File: config.mk
export PLATFORM = ihp-sg13g2
export DESIGN_NAME = hilo_sequencer_flat
export DESIGN_NICKNAME = d
export VERILOG_FILES = /design/src/rtl/hilo_sequencer_if.sv /design/src/rtl/hilo_sequencer.sv /design/src/flat_wrapper.sv
export SDC_FILE = /design/constraint.sdc
export NUM_CORES = 1
export LEC_CHECK = 0
export ABC_AREA = 0
export ABC_CLOCK_PERIOD_IN_PS = 800
export BUFFER_PORTS_ARGS = -buffer_cell sg13g2_buf_4
export CORE_AREA = 25 25 88 91
export DETAILED_ROUTE_END_ITERATION = 10
export DIE_AREA = 0 0 113 116
export SYNTH_ARGS = -nofsm -noshare
export SYNTH_HDL_FRONTEND = slang
export SYNTH_SLANG_ARGS = --single-unit
File: constraint.sdc
create_clock -name clock -period 0.8 [get_ports clock]
set_input_delay 0 -clock clock [delete_from_list [all_inputs] [get_ports clock]]
set_output_delay 0 -clock clock [all_outputs]
set_load 0.005 [all_outputs]
File: src/rtl/hilo_sequencer_if.sv
// Handshake bundle between the main control FSM, the MULT/DIV units and the HI/LO sequencer.
// The sequencer side uses the slave modport. The controller/datapath side uses the master modport.
interface hilo_sequencer_if;
    logic Start;
    logic Op;
    logic BZero;
    logic Multiplicador;
    logic Divisor;
    logic MultControl;
    logic DivControl;
    logic CHi;
    logic CLo;
    logic MuxHILO;
    logic Busy;
    logic Done;
    logic DivZero;
    logic Timeout;

    modport master (
        output Start, Op, BZero, Multiplicador, Divisor,
        input  MultControl, DivControl, CHi, CLo, MuxHILO, Busy, Done, DivZero, Timeout
    );

    modport slave (
        input  Start, Op, BZero, Multiplicador, Divisor,
        output MultControl, DivControl, CHi, CLo, MuxHILO, Busy, Done, DivZero, Timeout
    );
endinterface

File: src/rtl/hilo_sequencer.sv
// Sequences one MULT/DIV operation, then writes the result into HI/LO or raises divide-by-zero or timeout.
// Latency: the unit start pulse comes 1 cycle after Start. The HI/LO write comes 1 cycle after the unit's done flag.
// Backpressure: Start is accepted only in IDLE (Busy low). Optional watchdog: HILO_SEQUENCER_TIMEOUT_EN.
module hilo_sequencer (
    input  logic            clock,
    input  logic            reset,
    hilo_sequencer_if.slave hl
);

    typedef enum logic [2:0] {
        IDLE   = 3'd0,
        MSTART = 3'd1,
        MWAIT  = 3'd2,
        DSTART = 3'd3,
        DWAIT  = 3'd4,
        WRITE  = 3'd5,
        EXC    = 3'd6,
        TOUT   = 3'd7
    } state_t;

    state_t state_q;
    state_t state_d;
    logic   mux_q;
    logic   wdog_expired;

    always_ff @(posedge clock or negedge reset) begin
        if (!reset) begin
            state_q <= IDLE;
        end else begin
            state_q <= state_d;
        end
    end

    always_comb begin
        state_d = state_q;
        case (state_q)
            IDLE: begin
                if (hl.Start) begin
                    if (!hl.Op) begin
                        state_d = MSTART;
                    end else if (hl.BZero) begin
                        state_d = EXC;
                    end else begin
                        state_d = DSTART;
                    end
                end
            end
            MSTART: state_d = MWAIT;
            DSTART: state_d = DWAIT;
            // A done flag seen on the last watchdog count still completes the operation.
            MWAIT: begin
                if (hl.Multiplicador) begin
                    state_d = WRITE;
                end else if (wdog_expired) begin
                    state_d = TOUT;
                end
            end
            DWAIT: begin
                if (hl.Divisor) begin
                    state_d = WRITE;
                end else if (wdog_expired) begin
                    state_d = TOUT;
                end
            end
            WRITE:   state_d = IDLE;
            EXC:     state_d = IDLE;
            TOUT:    state_d = IDLE;
            default: state_d = IDLE;
        endcase
    end

    // The result source is captured with the request and held across later idle cycles.
    always_ff @(posedge clock or negedge reset) begin
        if (!reset) begin
            mux_q <= 1'b0;
        end else if (state_q == IDLE && hl.Start) begin
            mux_q <= hl.Op;
        end
    end

`ifdef HILO_SEQUENCER_TIMEOUT_EN
    logic [5:0] wdog_q;

    always_ff @(posedge clock or negedge reset) begin
        if (!reset) begin
            wdog_q <= 6'd0;
        end else if (state_q == MSTART || state_q == DSTART) begin
            wdog_q <= 6'd0;
        end else if (state_q == MWAIT || state_q == DWAIT) begin
            wdog_q <= wdog_q + 6'd1;
        end
    end

    assign wdog_expired = (wdog_q == 6'd63);
    assign hl.Timeout   = (state_q == TOUT);
`else
    assign wdog_expired = 1'b0;
    assign hl.Timeout   = 1'b0;
`endif

    assign hl.MultControl = (state_q == MSTART);
    assign hl.DivControl  = (state_q == DSTART);
    assign hl.CHi         = (state_q == WRITE);
    assign hl.CLo         = (state_q == WRITE);
    assign hl.Done        = (state_q == WRITE) || (state_q == EXC);
    assign hl.DivZero     = (state_q == EXC);
    assign hl.Busy        = (state_q != IDLE);
    assign hl.MuxHILO     = mux_q;

endmodule

File: src/flat_wrapper.sv
// flat-port wrapper written by rule: the top's interface ports become plain ports
module hilo_sequencer_flat 
  (clock, reset, hl_Start, hl_Op, hl_BZero, hl_Multiplicador, hl_Divisor, hl_MultControl, hl_DivControl, hl_CHi, hl_CLo, hl_MuxHILO, hl_Busy, hl_Done, hl_DivZero, hl_Timeout);
  hilo_sequencer_if hl_i ();
  input  logic clock;
  input  logic reset;
  input wire logic [$bits(hl_i.Start)-1:0] hl_Start;
  input wire logic [$bits(hl_i.Op)-1:0] hl_Op;
  input wire logic [$bits(hl_i.BZero)-1:0] hl_BZero;
  input wire logic [$bits(hl_i.Multiplicador)-1:0] hl_Multiplicador;
  input wire logic [$bits(hl_i.Divisor)-1:0] hl_Divisor;
  output wire logic [$bits(hl_i.MultControl)-1:0] hl_MultControl;
  output wire logic [$bits(hl_i.DivControl)-1:0] hl_DivControl;
  output wire logic [$bits(hl_i.CHi)-1:0] hl_CHi;
  output wire logic [$bits(hl_i.CLo)-1:0] hl_CLo;
  output wire logic [$bits(hl_i.MuxHILO)-1:0] hl_MuxHILO;
  output wire logic [$bits(hl_i.Busy)-1:0] hl_Busy;
  output wire logic [$bits(hl_i.Done)-1:0] hl_Done;
  output wire logic [$bits(hl_i.DivZero)-1:0] hl_DivZero;
  output wire logic [$bits(hl_i.Timeout)-1:0] hl_Timeout;
  assign hl_i.Start = hl_Start;
  assign hl_i.Op = hl_Op;
  assign hl_i.BZero = hl_BZero;
  assign hl_i.Multiplicador = hl_Multiplicador;
  assign hl_i.Divisor = hl_Divisor;
  assign hl_MultControl = hl_i.MultControl;
  assign hl_DivControl = hl_i.DivControl;
  assign hl_CHi = hl_i.CHi;
  assign hl_CLo = hl_i.CLo;
  assign hl_MuxHILO = hl_i.MuxHILO;
  assign hl_Busy = hl_i.Busy;
  assign hl_Done = hl_i.Done;
  assign hl_DivZero = hl_i.DivZero;
  assign hl_Timeout = hl_i.Timeout;
  hilo_sequencer u_core (.clock(clock), .reset(reset), .hl(hl_i));
endmodule
After elaboration in Yosys (flattened, before gate mapping)
Index checks and enable logic that the tools add are counted.
{"block": "totals", "register_bits": 4, "out_inout_bits": 9}
{"block": "classes", "n_eq_ne": 10, "muxes": 6, "n_reduce_logical": 6}
{"operator": "one-hot mux 3 bit (6 select lines)", "n": 1}
{"operator": "two-way mux 3 bit", "n": 5}
{"operator": "== test 3 bit, second input constant", "n": 4}
{"operator": "== test 3 x 2 -> 1 bit, second input constant", "n": 2}
{"operator": "!= test 2 bit, second input constant", "n": 3}
{"operator": "== test 3 x 1 -> 1 bit, second input constant", "n": 1}
{"operator": "zero test 3 bit", "n": 1}
{"operator": "AND reduction 3 bit", "n": 1}
{"operator": "nonzero test 3 bit", "n": 1}
{"operator": "OR reduction 3 bit", "n": 1}
{"operator": "logical AND 1 bit", "n": 1}
{"operator": "logical OR 1 bit", "n": 1}

Longest topological paths before layout
Gate-level depths: netlist of run 1.
{"block": "logic_depth", "ltp_word": 4, "mapped_depth": 4}

Worst setup path after synthesis of run 1
No wires, ideal clock.
{"block": "synth_timing", "path_kind": "reg-to-reg", "start": "reg u_core.state_q[1]", "end": "reg u_core.mux_q (netlist: u_core.hl.MuxHILO)", "setup_time_ns": 0.122, "t_arrival_ns": 0.613, "required_time_ns": 0.678, "slack_ns": 0.065, "stages_incl_launch_ff": 5, "path_buffers": 1, "synth_period_minus_slack_ns": 0.735, "path_cell_list": "dfrbpq_1 buf_8 or3_1 nor2_2 mux2_1"}
{"block": "synth_via", "elab_chain_cells": 2}
{"item": "start: declaration", "line_no": "hilo_sequencer.sv:21", "source": "state_t state_q;"}
{"item": "start signal: assignment", "line_no": "hilo_sequencer.sv:30", "source": "state_q <= state_d;"}
{"item": "zero test 3 bit", "line_no": "hilo_sequencer.sv:76", "source": "end else if (state_q == IDLE && hl.Start) begin"}
{"item": "logical AND 1 bit", "line_no": "hilo_sequencer.sv:76"}
{"item": "end signal: assignment", "line_no": "hilo_sequencer.sv:77", "source": "mux_q <= hl.Op;"}
{"item": "end: declaration", "line_no": "hilo_sequencer.sv:23", "source": "logic mux_q;"}
Every way passes these cells.
A chain may end at the register's enable or synchronous reset.

Worst setup path in the final report of run 1
{"block": "layout_timing", "start": "reg u_core.state_q[1]", "end": "out hl_CLo"}
{"block": "layout_via", "elab_chain_cells": 1}
{"item": "== test 3 bit", "line_no": "hilo_sequencer.sv:104", "source": "assign hl.CLo = (state_q == WRITE);"}
{"item": "end: declaration", "line_no": "flat_wrapper.sv:15", "source": "output wire logic [$bits(hl_i.CLo)-1:0] hl_CLo;"}
Every way passes these cells.

==> flow_metrics.py, run 1 <==
metrics = {
    "synthesis": {
        "syn-cell-area_um2": 506,
        "synth_ff_type": "dfrbpq_1",
        "synth_fp_nets": 43,
        "syn_avg_cell_area_um2": 14.1,
        "ys_warn_count": 1,
        "yosys_register_bits": 4,
        "ys_types": 21,
        "ys_top_cells_by_count": "a21oi_1 (4), dfrbpq_1 (4), inv_1 (4)",
        "yosys.area.top_type": "dfrbpq_1",
        "synth_area_leaders": "dfrbpq_1 (39%), a21oi_1 (7.2%), buf_8 (4.7%), inv_1 (4.3%), and2_1 (3.6%)",
        "synth_top_area_share_pct": 38.7,
        "syn_inst": 36,
        "ys_seq_area_share_pct": 38.7,
    },
    "global_route": {
        "grt_util_all_layers_pct": 1.52,
        "grt_pass1_wl_um": 1990,
        "grt_busiest_layer": "Metal3",
        "use_metal3_pct": 3.16,
        "grt_max_degree": 8,
        "grt_use_metal2_pct": 2.85,
        "antenna_found_initial": 0,
        "metal4_usage_pct": 0,
        "grt_overflow": 0,
        "first_global_vias": 314,
    },
    "finish": {
        "area_growth_pct": 43.0,
        "final_area_um2": 724,
        "drive_gt1_share_pct": 46.2,
        "antenna_cells": 0,
        "final_util_pct": 18.1,
        "nNetsFinal": 61,
        "finalNonFillerCells": 52,
    },
    "hold_path": {
        "hold_class": "input port to asynchronous set/reset pin",
    },
    "pwr": {
        "max-vdd-ir-drop_mv": 6.03,
        "p_per_area_nw_per_um2": 1540,
        "switching_power_mw": 0.320,
        "power_frac_comb_pct": 46.8,
        "pwr-share-clk_pct": 11.4,
        "total_power_mw": 1.12,
        "switching_share_pct": 28.6,
        "p_int_mw": 0.798,
        "cellLeakagePower_nw": 209,
        "seq_power_share_pct": 41.8,
    },
    "sta": {
        "slew_headroom_pct": 95.8,
        "period_needed_ns": 0.744,
        "finalSetupViolations": 0,
        "finalCritPeriodShare_pct": 92.9,
        "setup_ws_ns": 0.0564,
        "finalSetupTns_ns": 0,
        "slew_viol_final": 0,
        "fmax_ghz": 1.34,
        "hold_viol": 0,
        "skew_ns": 0.00265,
        "rsz0062_at_grt": "false",
        "holdWs_ns": 0.0525,
        "worst_pin_slew_ns": 0.105,
        "drv_fanout": 0,
    },
    "worst_setup_path": {
        "crit_fanout": 6,
        "crit_path_max_incr_delay_ns": 0.21,
        "crit_chain": "buf_2 -> nor2b_2 -> and2_1 -> buf_4",
        "timing.rr.end": "u_core.hl.MuxHILO",
        "cpLargestDelayFamily": "flip-flops",
        "crit_type": "flop to output port",
        "critPathLaunchType": "flop",
        "reg2reg_from": "u_core.state_q[0]",
        "cp.required_ns": 0.80,
        "slowest_stage": "dfrbpq_2",
        "path_buf_inv": 2,
        "arrival_ns": 0.74,
        "crit_path_end_kind": "output port",
        "rr_worst_depth": 3,
        "r2r_slack_ns": 0.09,
    },
    "placement": {
        "dpl.cell_count": 49,
        "pre_cts_slack_ns": 0.0350,
        "gp_congestion": 0.525,
        "hpwl_um": 1140,
        "dpl_cell_area_um2": 684,
        "port_buffers": 14,
    },
    "routing": {
        "drt-initial-drc-count": 8,
        "drt-pass1-iter-count": 2,
        "wl_per_cell_um": 25.4,
        "vias": 269,
        "antenna_left": 0,
        "drc": 0,
        "viasPerCell": 5.17,
        "wirelength_um": 1320,
    },
    "floorplan": {
        "dieWidth_um": 113,
        "die-area_um2": 13100,
        "initial_core_util_pct": 12.6,
        "fp-row-count": 17,
        "core_um2": 4010,
        "chipHeight_um": 116,
        "taps": 0,
        "io_pins": 16,
    },
    "cts": {
        "cts.sinks": 4,
        "h-tree-depth": 1,
        "clockBufferDepth": 2,
        "root_buffer": "buf_2",
        "numCtsBuffers": 3,
        "cts.clk_slew.worst_paths_ns": 0.03,
        "cts_tree": "built",
        "clk_latency_ns": 0.14,
        "cts_setup_buffers": 0,
    },
    "job": {
        "cap_violations": 0,
    },
    "run_status": {
        "outcome": "complete, no violations",
    },
}
layout by cell type, fill, tap and decap left out:
master	netlist	routed
buf_4	0	14
buf_2	1	5
inv_1	4	4
a21oi_1	4	4
dfrbpq_1	4	3
nor3_1	2	2
nor2b_2	0	2
and2_1	2	2
o21ai_1	2	2
nand2b_1	2	2
or3_1	1	1
nand2_1	1	1
nand3b_1	1	1
a221oi_1	1	1
or2_2	1	1
nor2_2	1	1
mux2_1	1	1
nor2_1	1	1
and3_1	1	1
tielo	1	1
buf_1	2	1
dfrbpq_2	0	1
worst max path at each step:
| stage | slack, ns | cells past startpoint | startpoint | end |
|---|---|---|---|---|
| 6_report | 0.06 | 4 | u_core.state_q[1] | hl_CLo |
| 2_1_floorplan | 0.07 | 4 | u_core.state_q[1] | u_core.hl.MuxHILO |
| 3_3_place_gp | 0.05 | 4 | u_core.state_q[1] | u_core.state_q[2] |
| 4_1_cts | 0.02 | 4 | u_core.state_q[1] | hl_CLo |
| 5_1_grt | 0.0005 | 4 | u_core.state_q[1] | hl_CLo |
| 3_5_place_dp | 0.03 | 4 | u_core.state_q[1] | u_core.state_q[2] |
state kept, by name, summed over array words and instances (netlist names):
signal,flops
u_core.state_q,3
u_core.hl.MuxHILO,1
timing repair:
action,CTS,global route
resized for setup,2,3
cloned,0,0
setup endpoints to repair,4,5
hold buffers,0,0
cell type report:
class / count / area [µm²]
fill: 294 / 3290
multi-input combinational: 23 / 241
timing repair buffer: 17 / 229
sequential: 4 / 198
clock buffer: 3 / 27.2
inverter: 4 / 21.8
tie: 1 / 7.26
power by group through the flow:
stage	Clock, mW	Sequential, mW	Combinational [mW]
finish	0.127	0.467	0.524
global route	0.142	0.479	0.586
CTS	0.127	0.463	0.519
detailed placement	0	0.463	0.505
global placement	0	0.460	0.503
floorplan	0	0.436	0.316
logic make-up after synthesis:
family	synth area share [%]
AND/OR/NAND/NOR	29.0
buffers and inverters	13.6
AO/OA/AOI/OAI	13.6
flip-flops	38.7
multiplexers	3.58
other	1.43
per-layer routing:
layer / routed length [µm] / vias up
Metal4: 0 / 0
Metal1: - / 149
Metal3: 704 / 0
Metal5: 0 / -
Metal2: 615 / 120
Power figures use the tool's default switching activity.
==> inputs of run 2 (changes only) <==
--- a/config.mk
+++ b/config.mk
@@ -8,9 +8,11 @@
 export ABC_AREA = 0
 export ABC_CLOCK_PERIOD_IN_PS = 800
 export BUFFER_PORTS_ARGS = -buffer_cell sg13g2_buf_4
-export CORE_AREA = 25 25 88 91
+export CAP_MARGIN = 15
+export CORE_AREA = 18 18 81 84
 export DETAILED_ROUTE_END_ITERATION = 10
-export DIE_AREA = 0 0 113 116
+export DIE_AREA = 0 0 99 102
+export MAX_ROUTING_LAYER = Metal4
 export SYNTH_ARGS = -nofsm -noshare
 export SYNTH_HDL_FRONTEND = slang
 export SYNTH_SLANG_ARGS = --single-unit
==> run 2 against run 1 <==
Against the previous run:
- via count is 1.1% higher
- register-to-register slack worse by 0.02 ns
- hold slack worse by 0.0040 ns
- non-clock buffer count stayed put
- total power is 0.66% lower
- critical path depth is 1 higher
- die area is 23% lower
- flip-flop and latch count stayed put
- combinational power is 4% lower
- global-route usage is 1.0 points higher
- first-iteration DRC count grew to 3.4 times the previous value
- final cell count stayed put
- critical path type is now flop to flop
==> flow_metrics.py, run 2 (synthesized netlist as in run 1, its figures left out) <==
metrics = {
    "cts": {
        "root_buffer": "buf_2",
        "cts.sinks": 4,
        "cts.clk_slew.worst_paths_ns": 0.03,
        "clk_latency_ns": 0.14,
        "cts_tree": "built",
        "clockBufferDepth": 2,
        "numCtsBuffers": 3,
        "h-tree-depth": 1,
    },
    "finish": {
        "largest_reg_flops": 3,
        "final_common_cell": "buf_4",
        "drive_gt1_share_pct": 46.2,
        "top_register": "u_core.state_q",
        "antenna_cells": 0,
        "final_util_pct": 18.0,
        "nNetsFinal": 61,
        "final_cell_mix": "buf_4 (14), buf_2 (5), inv_1 (4), a21oi_1 (4)",
        "area_growth_pct": 42.7,
    },
    "placement": {
        "gp_congestion": 0.620,
        "hpwl_um": 1020,
        "port_buffers": 14,
    },
    "pwr": {
        "p_int_mw": 0.796,
        "max-vdd-ir-drop_mv": 4.12,
        "switching_share_pct": 28.3,
        "cellLeakagePower_nw": 206,
        "pwr-share-clk_pct": 11.4,
        "seq_power_share_pct": 43.2,
        "total_power_mw": 1.11,
        "switching_power_mw": 0.314,
        "power_frac_comb_pct": 45.4,
        "p_per_area_nw_per_um2": 1540,
    },
    "hold_path": {
        "hold_class": "input port to asynchronous set/reset pin",
    },
    "global_route": {
        "first_global_vias": 286,
        "grt_pass1_wl_um": 1870,
        "use_metal3_pct": 3.34,
        "antenna_found_initial": 0,
        "grt_overflow": 0,
        "grt_max_degree": 8,
        "grt_util_all_layers_pct": 2.53,
        "metal4_usage_pct": 0,
        "grt_use_metal2_pct": 4.04,
        "grt_busiest_layer": "Metal2",
    },
    "routing": {
        "wirelength_um": 1210,
        "drc": 0,
        "antenna_left": 0,
        "drt-initial-drc-count": 27,
        "wl_per_cell_um": 23.2,
        "vias": 272,
        "drt-pass1-iter-count": 2,
        "viasPerCell": 5.23,
    },
    "sta": {
        "slew_viol_final": 0,
        "holdWs_ns": 0.0486,
        "finalSetupTns_ns": 0,
        "slew_headroom_pct": 94.9,
        "skew_ns": 0.00158,
        "rsz0062_at_grt": "false",
        "worst_pin_slew_ns": 0.127,
        "finalSetupViolations": 0,
        "finalCritPeriodShare_pct": 91.1,
        "drv_fanout": 0,
        "period_needed_ns": 0.729,
        "fmax_ghz": 1.37,
        "hold_viol": 0,
    },
    "floorplan": {
        "fp-row-count": 17,
        "io_pins": 16,
        "core_um2": 4010,
        "initial_core_util_pct": 12.6,
        "die-area_um2": 10100,
        "chipHeight_um": 102,
        "taps": 0,
        "dieWidth_um": 99,
    },
    "worst_setup_path": {
        "arrival_ns": 0.75,
        "critPathLaunchType": "flop",
        "crit_type": "flop to flop",
        "crit_fanout": 7,
        "crit_path_end_kind": "flop",
        "cp.required_ns": 0.82,
    },
    "run_status": {
        "outcome": "complete, no violations",
    },
    "job": {
        "cap_violations": 0,
    },
}
==> run 2: cell count changes in the layout (fill, tap and decap cells not counted) <==
cell / before / now
dfrbpq_1: 3 / 2
dfrbpq_2: 1 / 2
nor2b_1: 0 / 1
nor2b_2: 2 / 1
==> run 2: final timing paths <==
path	start	slack (ns)	to	cells past startpoint
min in group clock	hl_Multiplicador	0.06	u_core.state_q[0]	3
worst min-delay path	reset	0.05	u_core.state_q[0]	1
max in group asynchronous	reset	0.73	u_core.state_q[2]	1
worst max register to register	u_core.state_q[1]	0.07	u_core.state_q[2]	5
worst max-delay path	u_core.state_q[1]	0.07	u_core.state_q[2]	5
worst min register to register	u_core.state_q[0]	0.30	u_core.state_q[0]	1
==> run 2: final cells by class <==
type / instances / area [µm²]
inverters: 4 / 21.8
repair buffers: 17 / 229
clock buffers: 3 / 27.2
flip-flops and latches: 4 / 200
multi-input cells: 23 / 238
tie cells: 1 / 7.26
fillers: 307 / 3290
==> run 2: worst max-delay path: stages, from the launching register on <==
cell and delay [ns]:
dfrbpq_2 0.21, buf_2 0.10, nor2b_2 0.04, buf_1 0.07, a21oi_1 0.06, and3_1 0.12
==> run 2: layer usage <==
layer,part of all wire [%],wire length (µm)
Metal3,48,580
Metal2,52,627
Metal4,0,0
Metal5,0,0
==> run 2: through the flow <==
step / instances / cell area [µm²] / setup slack [ns]
2_1_floorplan: 36 / 506 / 0.0652
3_3_place_gp: 48 / 677 / 0.0821
3_5_place_dp: 48 / 677 / 0.0664
4_1_cts: 51 / 708 / 0.0259
5_1_grt: 52 / 722 / 0.00167
6_report: 52 / 722 / 0.0708
==> run 2: power by group through the flow <==
stage | registers, mW | logic, mW | clock network (mW)
after floorplan | 0.436 | 0.316 | 0
after global placement | 0.470 | 0.476 | 0
after CTS | 0.472 | 0.492 | 0.126
final | 0.480 | 0.505 | 0.126
after detailed placement | 0.472 | 0.484 | 0
after global routing | 0.497 | 0.557 | 0.145
==> run 2: timing repair <==
| action | 4_1_cts | 5_1_grt |
|---|---|---|
| setup endpoints to repair | 2 | 6 |
| pin swaps | 0 | 1 |
| hold buffers | 0 | 0 |
| resized for setup | 1 | 4 |
| setup buffers | 0 | 1 |
==> inputs of run 3 (changes only) <==
--- a/config.mk
+++ b/config.mk
@@ -10,6 +10,7 @@
 export BUFFER_PORTS_ARGS = -buffer_cell sg13g2_buf_4
 export CAP_MARGIN = 15
 export CORE_AREA = 18 18 81 84
+export CTS_BUF_LIST = sg13g2_buf_4
 export DETAILED_ROUTE_END_ITERATION = 10
 export DIE_AREA = 0 0 99 102
 export MAX_ROUTING_LAYER = Metal4
==> run 3 against run 2 <==
Against the previous run:
- clock-buffer cell count did not move
- global-route usage rose by 0.058 points
- die area is the same
- highest routed layer unchanged
==> flow_metrics.py, run 3 (synthesized netlist as in run 1, its figures left out) <==
metrics = {
    "job": {
        "cap_violations": 0,
    },
    "worst_setup_path": {
        "startpoint": "u_core.state_q[2]",
        "r2r_slack_ns": 0.08,
        "cp.required_ns": 0.80,
        "reg2reg_from": "u_core.state_q[1]",
        "crit_end": "hl_CLo",
        "crit_type": "flop to output port",
        "timing.rr.end": "u_core.state_q[2]",
        "critPathLaunchType": "flop",
        "crit_fanout": 7,
        "rr_worst_depth": 5,
        "crit_path_end_kind": "output port",
        "arrival_ns": 0.74,
    },
    "floorplan": {
        "chipHeight_um": 102,
        "core_um2": 4010,
        "dieWidth_um": 99,
        "fp-row-count": 17,
        "die-area_um2": 10100,
        "io_pins": 16,
        "initial_core_util_pct": 12.6,
        "taps": 0,
    },
    "routing": {
        "antenna_left": 0,
        "wirelength_um": 1190,
        "vias": 272,
        "route.metal3.wl_um": 582,
        "wl_per_cell_um": 22.8,
        "wl_metal4_um": 0,
        "drt-initial-drc-count": 18,
        "drt-pass1-iter-count": 3,
        "wl_metal2_um": 602,
        "drc": 0,
        "viasPerCell": 5.23,
    },
    "sta": {
        "setup_ws_ns": 0.0624,
        "slew_viol_final": 0,
        "finalSetupTns_ns": 0,
        "fmax_ghz": 1.36,
        "holdWs_ns": 0.0334,
        "finalCritPeriodShare_pct": 92.2,
        "finalSetupViolations": 0,
        "drv_fanout": 0,
        "skew_ns": 0.000103,
        "worst_pin_slew_ns": 0.117,
        "period_needed_ns": 0.738,
        "hold_viol": 0,
        "rsz0062_at_grt": "false",
        "slew_headroom_pct": 95.3,
    },
    "placement": {
        "hpwl_um": 1020,
        "gp_congestion": 0.620,
        "pre_cts_slack_ns": 0.0664,
        "port_buffers": 14,
    },
    "pwr": {
        "power_frac_comb_pct": 44.2,
        "cellLeakagePower_nw": 205,
        "max-vdd-ir-drop_mv": 10.4,
        "p_per_area_nw_per_um2": 1600,
        "switching_share_pct": 26.5,
        "pwr-share-clk_pct": 15.7,
        "total_power_mw": 1.21,
        "switching_power_mw": 0.321,
        "p_int_mw": 0.891,
        "seq_power_share_pct": 40.1,
    },
    "cts": {
        "cts.clk_slew.worst_paths_ns": 0.03,
        "cts.sinks": 4,
        "numCtsBuffers": 3,
        "clk_latency_ns": 0.15,
        "ctsHoldBuffers": 0,
        "cts_tree": "built",
        "h-tree-depth": 1,
        "root_buffer": "buf_4",
        "clockBufferDepth": 2,
    },
    "finish": {
        "area_growth_pct": 49.5,
        "final_cell_mix": "buf_4 (17), inv_1 (4), a21oi_1 (4)",
        "drive_gt1_share_pct": 48.1,
        "top_register": "u_core.state_q",
        "antenna_cells": 0,
        "final_common_cell": "buf_4",
        "nNetsFinal": 61,
        "largest_reg_flops": 3,
        "fillers": 305,
    },
    "global_route": {
        "first_global_vias": 285,
        "grt_overflow": 0,
        "grt_pass1_wl_um": 1890,
        "antenna_found_initial": 0,
        "grt_util_all_layers_pct": 2.59,
        "grt_max_degree": 8,
    },
    "run_status": {
        "outcome": "complete, no violations",
    },
    "hold_path": {
        "hold_class": "input port to asynchronous set/reset pin",
    },
}
run 3: worst max-delay path: stages, from the launching register on:
cell and delay, ns:
dfrbpq_1 0.24, buf_2 0.14, and2_1 0.12, buf_4 0.09
run 3: repair_timing:
action | 4_1_cts | 5_1_grt
pin swaps | 0 | 1
setup buffers | 0 | 1
gates resized for setup | 1 | 6
endpoints found under the setup margin | 3 | 6
run 3: per-stage QoR:
step           instances  cell area, µm²  util, %
2_1_floorplan         36             506        -
4_1_cts               51             724     18.1
6_report              52             757     18.9
5_1_grt               52             757     18.9
3_5_place_dp          48             677     16.9
3_3_place_gp          48             677     16.9
run 3: final cells by class:
type / instances / area (µm²) / area share [%]
multi-input cells: 23 / 241 / 31.9
tie cells: 1 / 7.26 / 0.959
inverters: 4 / 21.8 / 2.88
clock buffers: 3 / 43.5 / 5.76
flip-flops and latches: 4 / 200 / 26.4
repair buffers: 17 / 243 / 32.1
run 3: power groups by stage:
stage / Sequential (mW) / Combinational, mW / Clock, mW
global placement: 0.470 / 0.476 / 0
CTS: 0.472 / 0.492 / 0.193
global route: 0.507 / 0.586 / 0.217
finish: 0.486 / 0.535 / 0.191
floorplan: 0.436 / 0.316 / 0
detailed placement: 0.472 / 0.484 / 0
run 3: worst min path at each step:
stage                         to  slack, ns  cells after the start
2_1_floorplan  u_core.hl.MuxHILO        0.1                      0
3_3_place_gp   u_core.hl.MuxHILO       0.19                      1
3_5_place_dp   u_core.hl.MuxHILO       0.19                      1
4_1_cts        u_core.hl.MuxHILO       0.03                      1
5_1_grt        u_core.hl.MuxHILO       0.02                      1
6_report       u_core.hl.MuxHILO       0.03                      1
run 3: routing by layer:
| metal | vias to the layer above | share of wire (%) | track usage [%] |
|---|---|---|---|
| Metal3 | 0 | 49 | 3.34 |
| Metal2 | 123 | 51 | 4.23 |
| Metal5 | - | 0 | - |
| Metal1 | 149 | - | - |
| Metal4 | 0 | 0 | 0 |
